File: config.mk
export PLATFORM = asap7
export DESIGN_NAME = flat_stim_seq
export DESIGN_NICKNAME = d
export VERILOG_FILES = /design/src/rtl/flat_stim_seq.sv
export SDC_FILE = /design/constraint.sdc
export NUM_CORES = 1
export LEC_CHECK = 0
export BUFFER_PORTS_ARGS = -buffer_cell BUFx2_ASAP7_75t_R
export CORE_ASPECT_RATIO = 0.9
export CORE_MARGIN = 1.2
export CORE_UTILIZATION = 56
export CORNER = WC
export CTS_CLUSTER_DIAMETER = 5
export DETAILED_ROUTE_END_ITERATION = 8
export PLACE_DENSITY = 0.82
export SYNTH_ARGS = -nofsm -noshare
export SYNTH_HDL_FRONTEND = slang
export SYNTH_SLANG_ARGS = --single-unit
File: constraint.sdc
# times in ps, capacitances in fF
create_clock -name clk -period 670 [get_ports clk]
set_input_delay 67 -clock clk [delete_from_list [all_inputs] [get_ports clk]]
set_output_delay 67 -clock clk [all_outputs]
set_load 2 [all_outputs]
File: src/rtl/flat_stim_seq.sv
// Stimulus sequencer driving a flattened wrapper input bus with sweep or LFSR vectors.
// One campaign per accepted start, delivered under a valid/ready handshake.
module flat_stim_seq #(
   parameter int          IN_W    = 4,
   parameter logic [IN_W-1:0] TAPS = 4'b1100,
   parameter int          NUM_VEC = 16,
   parameter int          CNT_W   = IN_W + 1
) (
   input  logic             clk,
   input  logic             rst_n,
   input  logic             start,
   input  logic             mode,
   input  logic [IN_W-1:0]  seed,
   output logic [IN_W-1:0]  in_flat,
   output logic             out_valid,
   input  logic             out_ready,
   output logic             busy,
   output logic             done,
   output logic [CNT_W-1:0] vec_count
);

   typedef enum logic [1:0] {
      S_IDLE = 2'd0,
      S_RUN  = 2'd1,
      S_DONE = 2'd2
   } state_t;

   localparam logic [CNT_W-1:0] LAST_CNT = CNT_W'(NUM_VEC - 1);
   localparam logic [CNT_W-1:0] CNT_ONE  = {{(CNT_W-1){1'b0}}, 1'b1};
   localparam logic [IN_W-1:0]  VEC_ONE  = {{(IN_W-1){1'b0}}, 1'b1};
   localparam logic [IN_W-1:0]  VEC_ZERO = {IN_W{1'b0}};

   // Fibonacci step: shift left, feedback is the parity of the tapped bits.
   function automatic logic [IN_W-1:0] lfsr_step(input logic [IN_W-1:0] v);
      return {v[IN_W-2:0], ^(v & TAPS)};
   endfunction

   // A zero seed would lock the LFSR, so it is promoted to one.
   function automatic logic [IN_W-1:0] seed_fix(input logic [IN_W-1:0] s);
      return (s == VEC_ZERO) ? VEC_ONE : s;
   endfunction

   state_t           r_state;
   logic [IN_W-1:0]  r_in_flat;
   logic             r_valid;
   logic             r_busy;
   logic             r_done;
   logic             r_mode;
   logic [CNT_W-1:0] r_vec_count;

   logic             w_xfer;
   logic             w_last;
   logic [IN_W-1:0]  w_next;

   assign w_xfer = r_valid & out_ready;
   assign w_last = r_mode ? (r_vec_count == LAST_CNT) : (&r_in_flat);
   assign w_next = r_mode ? lfsr_step(r_in_flat) : (r_in_flat + VEC_ONE);

   // Campaign FSM with all outputs registered.
   always_ff @(posedge clk or negedge rst_n) begin
      if (!rst_n) begin
         r_state     <= S_IDLE;
         r_in_flat   <= VEC_ZERO;
         r_valid     <= 1'b0;
         r_busy      <= 1'b0;
         r_done      <= 1'b0;
         r_mode      <= 1'b0;
         r_vec_count <= {CNT_W{1'b0}};
      end else begin
         case (r_state)
            S_IDLE: begin
               r_done <= 1'b0;
               if (start) begin
                  r_state     <= S_RUN;
                  r_mode      <= mode;
                  r_in_flat   <= mode ? seed_fix(seed) : VEC_ZERO;
                  r_valid     <= 1'b1;
                  r_busy      <= 1'b1;
                  r_vec_count <= {CNT_W{1'b0}};
               end
            end
            S_RUN: begin
               if (w_xfer) begin
                  r_vec_count <= r_vec_count + CNT_ONE;
                  if (w_last) begin
                     r_valid <= 1'b0;
                     r_busy  <= 1'b0;
                     r_done  <= 1'b1;
                     r_state <= S_DONE;
                  end else begin
                     r_in_flat <= w_next;
                  end
               end
            end
            S_DONE: begin
               r_done  <= 1'b0;
               r_state <= S_IDLE;
            end
            default: begin
               r_state <= S_IDLE;
               r_valid <= 1'b0;
               r_busy  <= 1'b0;
               r_done  <= 1'b0;
            end
         endcase
      end
   end

   assign in_flat   = r_in_flat;
   assign out_valid = r_valid;
   assign busy      = r_busy;
   assign done      = r_done;
   assign vec_count = r_vec_count;

endmodule

=== After elaboration in Yosys (flattened, before gate mapping) ===
Cells that the tools add are included.

* Bits in writable memories: 0
* Memories: 0
* Bits of input ports: 9
* Bits in latches: 0
* Logic and storage cells: 50
* Register bits: 14
* Memory bits (read-only): 0
* Output and inout port bits: 12

* Add/sub/neg operators: 2
* Shift-type cells: 0
* Reduce and logical (&&, ||, !) cells: 11
* Equal/unequal tests: 7
* Bitwise gates (word level): 2
* Div/mod/pow operators: 0
* Order comparisons: 0
* Muxes and demuxes: 22
* Multipliers: 0

{| class="wikitable"
|+ Operators by type and width
! operator !! number
|-
| two-way mux 4 bit || 6
|-
| AND reduction 4 bit || 3
|-
| two-way mux 5 bit || 2
|-
| one-hot mux 5 bit (2 select lines) || 1
|-
| != test 2 bit, second input constant || 4
|-
| one-hot mux 4 bit (2 select lines) || 1
|-
| two-way mux 1 bit || 7
|-
| two-way mux 2 bit || 3
|-
| AND reduction 3 bit || 2
|-
| adder 5 x 1 -> 5 bit, second input constant || 1
|-
| equality test 5 x 4 -> 1 bit, second input constant || 1
|-
| adder 4 x 1 -> 4 bit, second input constant || 1
|-
| zero test 4 bit || 1
|-
| one-hot mux 2 bit (2 select lines) || 1
|-
| AND reduction 2 bit || 2
|-
| parity 4 bit || 1
|-
| one-hot mux 1 bit (3 select lines) || 1
|-
| equality test 2 x 1 -> 1 bit, second input constant || 1
|-
| equality test 2 bit, second input constant || 1
|-
| zero test 2 bit || 1
|-
| nonzero test 2 bit || 1
|-
| bitwise AND 1 bit || 1
|-
| inverter 1 bit || 1
|}

=== Depth between registers and ports, before layout ===
Gate-level depths: netlist of the first run.

* Word-level depth: 5
* Gate-level depth with buffers: 6
* Depth with buffers taken out: 5

=== Worst setup path after synthesis of the first run ===
Ideal clock, no wire load.

* Kind: register -> register
* From: reg r_vec_count[0] (netlist: vec_count[0])
* To: reg r_in_flat[2] (netlist: in_flat[2])
* Required time: 633.2 ps
* Arrival: 389.2 ps
* Library setup time: 36.8 ps
* Stages on the path, launching flop included: 6
* Clock period less this slack: 426.0 ps
* Slack: 244.0 ps
* Path buffers: 0
* Path through: DFFASRHQNx1 > OR4x1 > OR3x1 > AO33x2 > OA211x2 > AOI21x1

* Cells in the longest elaborated chain, start to end: 4

{| class="wikitable"
|+ Ends and longest elaborated chain
! element !! RTL line !! RTL
|-
| start: declaration || 49 || <nowiki>logic [CNT_W-1:0] r_vec_count;</nowiki>
|-
| start signal: assignment || 68 || <nowiki>r_vec_count <= {CNT_W{1'b0}};</nowiki>
|-
| start signal: assignment || 79 || <nowiki>r_vec_count <= {CNT_W{1'b0}};</nowiki>
|-
| start signal: assignment || 84 || <nowiki>r_vec_count <= r_vec_count + CNT_ONE;</nowiki>
|-
| equality test 5 x 4 -> 1 bit || 56 || <nowiki>assign w_last = r_mode ? (r_vec_count == LAST_CNT) : (&r_in_flat);</nowiki>
|-
| two-way mux 1 bit || 56 ||
|-
| != test 2 bit (no source line) || n/a ||
|-
| AND reduction 4 bit (no source line) || n/a ||
|-
| end signal: assignment || 76 || <nowiki>r_in_flat <= mode ? seed_fix(seed) : VEC_ZERO;</nowiki>
|-
| end signal: assignment || 91 || <nowiki>r_in_flat <= w_next;</nowiki>
|-
| end: declaration || 44 || <nowiki>logic [IN_W-1:0] r_in_flat;</nowiki>
|}

No other way between the ends.
A chain may end at the register's enable or synchronous reset.

=== Final worst setup path of the first run ===
* From: reg r_mode
* To: reg r_in_flat[2] (netlist: in_flat[2])

* Cells in the longest elaborated chain, start to end: 4
* Elaborated cells on any way between the ends: 7
* Those cells by class: eq/ne: 1; mux: 5; reduce/logical: 1

{| class="wikitable"
|+ Ends and longest elaborated chain
! element !! RTL line !! RTL
|-
| start: declaration || 48 || <nowiki>logic r_mode;</nowiki>
|-
| start signal: assignment || 75 || <nowiki>r_mode <= mode;</nowiki>
|-
| two-way mux 4 bit || 57 || <nowiki>assign w_next = r_mode ? lfsr_step(r_in_flat) : (r_in_flat + VEC_ONE);</nowiki>
|-
| two-way mux 4 bit || 85 || <nowiki>if (w_last) begin</nowiki>
|-
| two-way mux 4 bit || 83 || <nowiki>if (w_xfer) begin</nowiki>
|-
| one-hot mux 4 bit (2 select lines) || 70 || <nowiki>case (r_state)</nowiki>
|}

Several ways; a longest one is shown, not always the timed one. The select of a mux whose other input is x is not followed.

==> impl_metrics.ini, run 1 <==
[clocking]
cts-root-buf = BUFx2
cts_max_level = 1
cts_buffers = 3
cts_sinks = 14
cts-resized-gates = 0
clk_latency_ps = 63
postCtsHoldBufs = 0
cts_setup_buffers = 0
cts_tree = done
cts_buffer_depth = 2
clkTransAtPathRegs_ps = 39

[critical_path]
worstPathRequired_ps = 702
path_class = flop to flop
critPathArrivalTime_ps = 488
crit_slowest_cell = DFFASRHQNx1
cp_top_family = compound AO/OA/AOI/OAI gates
ff2ff_setup_slack_ps = 214
path_buf_inv = 1
r2r_cells = 5
r2r_end = in_flat[2]
crit_fanout = 8
r2r-start = r_mode
crit_path_start_kind = flop
endpoint_kind = flop
cpPeakStageDelay_ps = 132
crit_path_cell_trace = INVx1, OR5x1, AO33x2, OA211x2, AOI21x1

[power_and_ir_drop]
p_per_area_nw_per_um2 = 7934
switching_share = 0.3917
ir_drop_uv = 2933
combinationalPowerShare = 0.546
total_power_w = 0.0001234
p_switching_w = 0.00004835
leakagePower_nw = 146.0
power_frac_clock = 0.111
internal_power_w = 0.00007494
p_seq_frac = 0.342

[routing]
vias = 976
drt-initial-drc-count = 4
dr.pass1.iters = 4
routed_wl_um = 248
drcViolationCount = 0
viasPerCell = 6.100
ant_nets = 0
wl_per_cell_um = 1.550

[synth]
synth_area_leaders = DFFASRHQNx1 (42%), AO21x1 (8.3%), INVx1 (5.9%)
ys_ff_latch = 14
synthSimpleGateAreaFrac = 0.2032
async_flop_share = 1.000
synth_top_cell_area_share = 0.4203
synth-xor-area-share = 0.05081
synth_cell_type_count = 27
synth-warning-count = 1
synthAdderAreaFrac = 0
synth_comb_area_leader = compound AO/OA/AOI/OAI gates
yosysSeqAreaShare = 0.4203
synth_cells = 96
syn_area_sq_um = 12.63
syn_area_per_cell_sq_um = 0.1315
synth_compound_area_frac = 0.2298
yosysTopAreaCell = DFFASRHQNx1
ys.flop_type = DFFASRHQNx1

[grt]
grt.total_usage = 0.06481
grt_pass1_wl_um = 419
grt_max_degree = 15
first_global_vias = 936
gr-total-overflow = 0

[sta]
tightest_slew_ps = 119.5
skew_ps = 4.410
drv_slew = 0
fmax_ghz = 2.193
period_minus_slack_ps = 455.9
max-slew-margin-rel = 0.6267
final-setup-viol-count = 0
rsz0062_at_grt = false
final_hold_viol_count = 0
finalSetupTns_ps = 0
fin_crit_sh = 0.6805

[min_path]
hold_class = input port to async pin

[die]
design.die.area_sq_um = 51.13
die-height_um = 6.905
io_pins = 21
core_area_sq_um = 21.23
fp.dieW_um = 7.405
row_count = 16
initial_core_util = 0.5948

[finish]
diodes = 0
nNetsFinal = 138
drive_gt1_frac = 0.3438
areaGrowthSynthToFinish_pct = 23.21

[run_status]
status = finished, final reports clean

[place]
gp_congestion = 0.4959
dp_hpwl_um = 200.6
port-buffer-count = 20

[run]
cap_violations = 0
==> cells in the final DEF, fill, tap and decap left out, drive strengths merged <==
cell type / n
AND2: 3
AND3: 3
AND4: 1
AO21: 12
AO221: 1
AO32: 1
AO33: 1
AOI21: 3
BUF: 24
DFFASRHQN: 14
INV: 17
NAND2: 4
NOR2: 5
NOR3: 1
OA21: 5
OA211: 4
OAI21: 1
OR2: 2
OR3: 4
OR4: 3
OR5: 1
TIEHI: 14
XNOR2: 4
==> cell usage after synthesis (4+ instances only) <==
| cell type | n |
|---|---|
| XNOR2x2 | 4 |
| INVx1 | 17 |
| AO21x1 | 12 |
| OA211x2 | 4 |
| DFFASRHQNx1 | 14 |
| NAND2x1 | 4 |
| OR3x1 | 4 |
| NOR2x1 | 5 |
| OA21x2 | 5 |
==> kinds of logic after synthesis <==
| kind of cell | after synthesis |
|---|---|
| AOI/OAI and AO/OA | 28 |
| buffers and inverters | 22 |
| DFF | 14 |
| xor gates and xnor gates | 4 |
| other | 1 |
| and+or+nand+nor | 27 |
==> worst reg2reg max path: cells and delay by family (launching register included) <==
family	cells	stage delay, ps
AO/OA/AOI/OAI	3	165
flip-flops	1	132
AND/OR/NAND/NOR	1	85
buffers and inverters	1	43
==> flip-flops by register name, indices dropped and copies added, names as in the netlist <==
signal / cells
r_mode: 1
busy: 1
done: 1
vec_count: 5
in_flat: 4
r_state: 2
==> stage by stage <==
stage | cell area [sq um] | utilization | setup slack [ps] | std cells | hold WS (ps)
after detailed placement | 15.16 | 0.7143 | 219.6 | 156 | 83.09
after CTS | 15.56 | 0.7328 | 215.2 | 160 | 3.699
final | 15.56 | 0.7328 | 214.1 | 160 | 4.051
after floorplan | 13.19 | - | 244.0 | 109 | 38.75
after global placement | 15.16 | 0.7143 | 231.8 | 156 | 82.82
after global routing | 15.56 | 0.7328 | 197.0 | 160 | 1.695
==> area by class of cell <==
class / count / area, sq um
Tap cell: 32 / 0.9331
Timing Repair Buffer: 20 / 1.458
Inverter: 17 / 0.7436
Multi-Input combinational cell: 59 / 6.109
Fill cell: 121 / 5.672
Tie cell: 14 / 0.6124
Sequential cell: 14 / 5.307
Clock buffer: 4 / 0.3937
==> metal layers <==
metal  wire length, um  track usage  part of all wire  vias up
M7                   0            0                 0        -
M4                  26      0.02742              0.10       22
M6                   0            0                 0        0
M1                   -            -                 -      372
M5                  12      0.02694             0.048        0
M2                  78       0.1304              0.31      515
M3                 131       0.1312              0.53       67
==> worst max-delay path by stage <==
| stage | start | to | slack (ps) | depth (start not counted) |
|---|---|---|---|---|
| global placement | r_mode | in_flat[2] | 232 | 5 |
| finish | r_mode | in_flat[2] | 214 | 5 |
| detailed placement | r_mode | in_flat[2] | 220 | 5 |
| CTS | r_mode | in_flat[2] | 215 | 5 |
| floorplan | vec_count[0] | in_flat[2] | 244 | 5 |
| global route | r_mode | in_flat[2] | 197 | 5 |
==> power groups by stage <==
stage               Sequential [W]  Combinational [W]  Clock (W)
detailed placement       0.0000427          0.0000672          0
finish                   0.0000423          0.0000674  0.0000137
global placement         0.0000421          0.0000666          0
floorplan                0.0000381          0.0000599          0
global route             0.0000431          0.0000713  0.0000145
CTS                      0.0000421          0.0000677  0.0000138
Note: power is estimated with default switching activity, not from simulation.
==> run 2, diff against run 1 <==
--- a/config.mk
+++ b/config.mk
@@ -5,14 +5,15 @@
 export SDC_FILE = /design/constraint.sdc
 export NUM_CORES = 1
 export LEC_CHECK = 0
+export ABC_AREA = 1
 export BUFFER_PORTS_ARGS = -buffer_cell BUFx2_ASAP7_75t_R
 export CORE_ASPECT_RATIO = 0.9
 export CORE_MARGIN = 1.2
-export CORE_UTILIZATION = 56
+export CORE_UTILIZATION = 50
 export CORNER = WC
 export CTS_CLUSTER_DIAMETER = 5
 export DETAILED_ROUTE_END_ITERATION = 8
-export PLACE_DENSITY = 0.82
+export PLACE_DENSITY = 0.77
 export SYNTH_ARGS = -nofsm -noshare
 export SYNTH_HDL_FRONTEND = slang
 export SYNTH_SLANG_ARGS = --single-unit
==> constraint.sdc (replaced) <==
# times in ps, capacitances in fF
create_clock -name clk -period 370 [get_ports clk]
set_input_delay 37 -clock clk [delete_from_list [all_inputs] [get_ports clk]]
set_output_delay 37 -clock clk [all_outputs]
set_load 2 [all_outputs]
==> impl_metrics.ini, run 2 <==
[run_status]
status = finished, final reports clean

[die]
io_pins = 21
design.die.area_sq_um = 60.49
row_count = 18
fp.dieW_um = 8.066
initial_core_util = 0.5294
core_area_sq_um = 27.29
die-height_um = 7.499

[critical_path]
ff2ff_setup_slack_ps = 17
crit_slowest_cell = DFFASRHQNx1
cp_top_family = flip-flops
crit_fanout = 4
crit_path_cell_trace = INVx2, NAND2x2, BUFx6f, BUFx2, AO21x1, OAI21x1, AOI21x1, NOR2x1
path_class = flop to flop
r2r_end = in_flat[0]
critPathArrivalTime_ps = 388
cp-startpoint = r_state[0]
crit_path_start_kind = flop
r2r_cells = 8
worstPathRequired_ps = 405
cpPeakStageDelay_ps = 109
endpoint = in_flat[0]
cp.depth = 8
r2r-start = r_state[0]
endpoint_kind = flop
path_buf_inv = 3

[finish]
final_cell_mix = BUFx2 (36), NOR2x1 (14), DFFASRHQNx1 (14), TIEHIx1 (14), INVx1 (13)
nNetsFinal = 168
mostFrequentLayoutCell = BUFx2
stdcell_count = 194
drive_gt1_frac = 0.3861
utilization = 0.6859
diodes = 0
largest_register_ffs = 5
areaGrowthSynthToFinish_pct = 29.56

[power_and_ir_drop]
power_frac_clock = 0.492
p_switching_w = 0.00001338
p_per_area_nw_per_um2 = 2694
total_power_w = 0.00005044
combinationalPowerShare = 0.074
leakagePower_nw = 255.9
p_seq_frac = 0.435
switching_share = 0.2652
internal_power_w = 0.00003680
ir_drop_uv = 2829

[routing]
routed_wl_um = 279
wl_per_cell_um = 1.438
viasPerCell = 5.619
drcViolationCount = 0
drt-initial-drc-count = 4
vias = 1090
dr.pass1.iters = 3
ant_nets = 0

[place]
gp_congestion = 0.5144
place_worst_setup_slack_ps = 11.99
port-buffer-count = 20
dp.cells = 183
dp_hpwl_um = 235.5

[clocking]
clkTransAtPathRegs_ps = 39
cts_buffer_depth = 2
cts_sinks = 14
cts_tree = done
cts-root-buf = BUFx2
cts_max_level = 1
cts_buffers = 3
clk_latency_ps = 62

[grt]
grt_max_degree = 15
grt_pass1_wl_um = 477
gr-total-overflow = 0
grt.total_usage = 0.06078
first_global_vias = 1042

[synth]
async_flop_share = 1.000
synth-warning-count = 1
syn_area_per_cell_sq_um = 0.1314
synth_cells = 110
synth_area_leaders = DFFASRHQNx1 (37%), NOR2x1 (8.5%), AOI21x1 (8.1%)
yosysSeqAreaShare = 0.3673
ys_ff_latch = 14
synth_cell_type_count = 25
yosysTopAreaCell = DFFASRHQNx1
ys.flop_type = DFFASRHQNx1
synth_top_cell_area_share = 0.3673
syn_area_sq_um = 14.45
synth_common_cells = DFFASRHQNx1 (14), NOR2x1 (14), INVx1 (13), NAND2x1 (11)

[run]
cap_violations = 0

[sta]
tightest_slew_ps = 93.43
drv_slew = 0
fin_crit_sh = 0.9544
finalSetupTns_ps = 0
final_hold_viol_count = 0
skew_ps = 4.471
period_minus_slack_ps = 353.1
fmax_ghz = 2.832
rsz0062_at_grt = false
layout_setup_ws_ps = 16.87
final-setup-viol-count = 0
max-slew-margin-rel = 0.7080

[min_path]
hold_class = input port to async pin
[run 2: changes by cell type in the layout (fill, tap and decap cells not counted), moves of 6 or more]
cell     change
BUFx2       +13
NOR2x1       +9
OAI21x1      +9
AOI21x1      +7
NAND2x1      +7
AO21x1       -6
[run 2: how the worst min path moves through the flow]
stage,startpoint,endpoint,slack (ps)
after floorplan,rst_n,busy,9
after global placement,rst_n,busy,54
after detailed placement,rst_n,busy,55
after CTS,mode,r_mode,2
after global routing,rst_n,in_flat[1],22
final,rst_n,vec_count[0],21
[run 2: kinds of logic after synthesis]
family,share of synthesized area
AND/OR/NAND/NOR,0.2704
AO/OA/AOI/OAI,0.2503
buffers and inverters,0.08678
flip-flops,0.3673
XOR/XNOR,0.02220
other,0.003027
[run 2: area by class of cell]
class / instances / area (sq um)
tie cells: 14 / 0.6124
inverters: 19 / 0.9477
fillers: 149 / 8.573
clock buffers: 4 / 0.3937
flip-flops and latches: 14 / 5.307
repair buffers: 34 / 2.552
well taps: 36 / 1.050
multi-input cells: 73 / 7.859
[run 2: power groups by stage]
stage | registers [W] | logic [W] | clock network, W
after floorplan | 0.0000227 | 0.00000118 | 0
after global placement | 0.0000227 | 0.00000322 | 0
after detailed placement | 0.0000227 | 0.00000326 | 0
after CTS | 0.0000219 | 0.00000355 | 0.0000250
after global routing | 0.0000219 | 0.00000402 | 0.0000262
final | 0.0000219 | 0.00000371 | 0.0000248
[run 2: metrics by stage]
stage / instance area [sq um] / hold slack [ps]
finish: 18.72 / 21.23
global route: 18.72 / 21.84
CTS: 18.27 / 1.658
detailed placement: 17.73 / 54.54
global placement: 17.73 / 54.13
floorplan: 15.02 / 8.752
[run 2: timing repair]
action	CTS	global route
endpoints found under the hold margin	14	1
resized for setup	0	1
hold buffers	2	1
setup buffers	0	4
setup endpoints to repair	0	4
[run 2: worst min-delay path, delay by kind of cell]
kind     cells  cell delay [ps]
buf+inv      3               98
[run 2: layer usage]
layer / GRT usage / routed length (um)
M7: 0 / 0
M6: 0 / 0
M5: 0.01581 / 12
M4: 0.02672 / 26
M3: 0.1246 / 138
M2: 0.1278 / 102
==> run 3, diff against run 2 <==
--- a/config.mk
+++ b/config.mk
@@ -13,7 +13,7 @@
 export CORNER = WC
 export CTS_CLUSTER_DIAMETER = 5
 export DETAILED_ROUTE_END_ITERATION = 8
-export PLACE_DENSITY = 0.77
+export PLACE_DENSITY_LB_ADDON = 0.3
 export SYNTH_ARGS = -nofsm -noshare
 export SYNTH_HDL_FRONTEND = slang
 export SYNTH_SLANG_ARGS = --single-unit
==> impl_metrics.ini, run 3 (synthesized netlist as in run 2, its figures left out) <==
[critical_path]
endpoint_kind = flop
r2r-start = r_state[0]
cp-startpoint = r_state[0]
crit_fanout = 6
worstPathRequired_ps = 402
critPathArrivalTime_ps = 391
crit_path_start_kind = flop
path_class = flop to flop

[finish]
areaGrowthSynthToFinish_pct = 24.72
fillCellCount = 144
mostFrequentLayoutCell = BUFx2
final_cell_mix = BUFx2 (31), NOR2x1 (14), DFFASRHQNx1 (14), TIEHIx1 (14), INVx1 (13)
drive_gt1_frac = 0.3510
utilization = 0.6603
nNetsFinal = 162
stdcell_count = 187
diodes = 0
multi_input_comb_area_sq_um = 7.844
regArea_sq_um = 5.307
largest_register_ffs = 5

[routing]
vias = 1038
routed_wl_um = 254
ant_nets = 0
wl_per_cell_um = 1.358
drt-initial-drc-count = 25
drcViolationCount = 0
viasPerCell = 5.551
dr.pass1.iters = 2

[sta]
fin_crit_sh = 0.9704
rsz0062_at_grt = false
fmax_ghz = 2.785
max-slew-margin-rel = 0.7072
tightest_slew_ps = 93.69
skew_ps = 4.445
final_hold_viol_count = 0
period_minus_slack_ps = 359.0
final-setup-viol-count = 0
drv_slew = 0
finalSetupTns_ps = 0
holdWs_ps = 4.472

[grt]
first_global_vias = 966
grt_max_degree = 15
gr-total-overflow = 0
grt.total_usage = 0.05546
grt_pass1_wl_um = 438

[power_and_ir_drop]
internal_power_w = 0.00002970
total_power_w = 0.00004200
p_seq_frac = 0.523
power_frac_clock = 0.393
combinationalPowerShare = 0.084
ir_drop_uv = 2950
switching_share = 0.2872
p_per_area_nw_per_um2 = 2331
p_switching_w = 0.00001206
leakagePower_nw = 237.8

[place]
port-buffer-count = 20
dp.cells = 182
dp_hpwl_um = 224.1
gp_congestion = 0.5106

[clocking]
cts_tree = done
cts_setup_buffers = 0
postCtsHoldBufs = 1
cts-resized-gates = 0
cts_sinks = 14
clk_latency_ps = 60
clkTransAtPathRegs_ps = 35
cts_buffers = 3
cts_buffer_depth = 2
cts_max_level = 1
cts-root-buf = BUFx2

[die]
fp.dieW_um = 8.066
core_area_sq_um = 27.29
die-height_um = 7.499
design.die.area_sq_um = 60.49
row_count = 18
initial_core_util = 0.5294
io_pins = 21

[run]
cap_violations = 0

[min_path]
min_from = mode
hold_class = input port to flop

[run_status]
status = finished, final reports clean
## run 3: cell types whose count changed in the layout (fill, tap and decap cells not counted), sizes merged
cell,before,now
BUF,38,31
## run 3: cell type report
| class | instances | area share |
|---|---|---|
| multi-input cells | 73 | 0.4353 |
| flip-flops and latches | 14 | 0.2945 |
| repair buffers | 28 | 0.1133 |
| well taps | 36 | 0.05825 |
| inverters | 19 | 0.05259 |
| tie cells | 14 | 0.03398 |
| clock buffers | 3 | 0.01214 |
## run 3: critical path: stages (launching register included)
cell and delay (ps):
DFFASRHQNx1 106, INVx2 29, NAND2x2 28, NOR2x2 26
NOR2x2 32, AOI21x1 51, NOR2x1 39, NOR2x2 18
## run 3: worst paths after layout
check | to | slack, ps | cells past startpoint
max | in_flat[1] | 11 | 7
min | r_mode | 4 | 2
max reg2reg | in_flat[1] | 11 | 7
min reg2reg | vec_count[3] | 90 | 1
max in group asynchronous | in_flat[0] | 316 | 3
min in group asynchronous | busy | 23 | 3
## run 3: power groups by stage
| stage | Sequential (W) | Clock, W | Combinational (W) |
|---|---|---|---|
| 4_1_cts | 0.0000220 | 0.0000170 | 0.00000338 |
| 6_report | 0.0000220 | 0.0000165 | 0.00000352 |
| 2_1_floorplan | 0.0000227 | 0 | 0.00000118 |
| 3_3_place_gp | 0.0000227 | 0 | 0.00000322 |
| 5_1_grt | 0.0000219 | 0.0000183 | 0.00000381 |
| 3_5_place_dp | 0.0000227 | 0 | 0.00000325 |
## run 3: metrics by stage
| step | worst slack [ps] | cell area [sq um] |
|---|---|---|
| after detailed placement | 14.64 | 17.66 |
| after global routing | 3.495 | 18.02 |
| final | 10.95 | 18.02 |
| after CTS | 11.60 | 17.95 |
| after floorplan | 23.23 | 15.02 |
| after global placement | 20.82 | 17.66 |
## run 3: routing by layer
layer / up-vias / global-route usage / routed length, um
M5: 0 / 0.01856 / 12
M1: 413 / - / -
M7: - / 0 / 0
M3: 63 / 0.1016 / 114
M6: 0 / 0 / 0
M4: 16 / 0.02739 / 28
M2: 546 / 0.1248 / 99
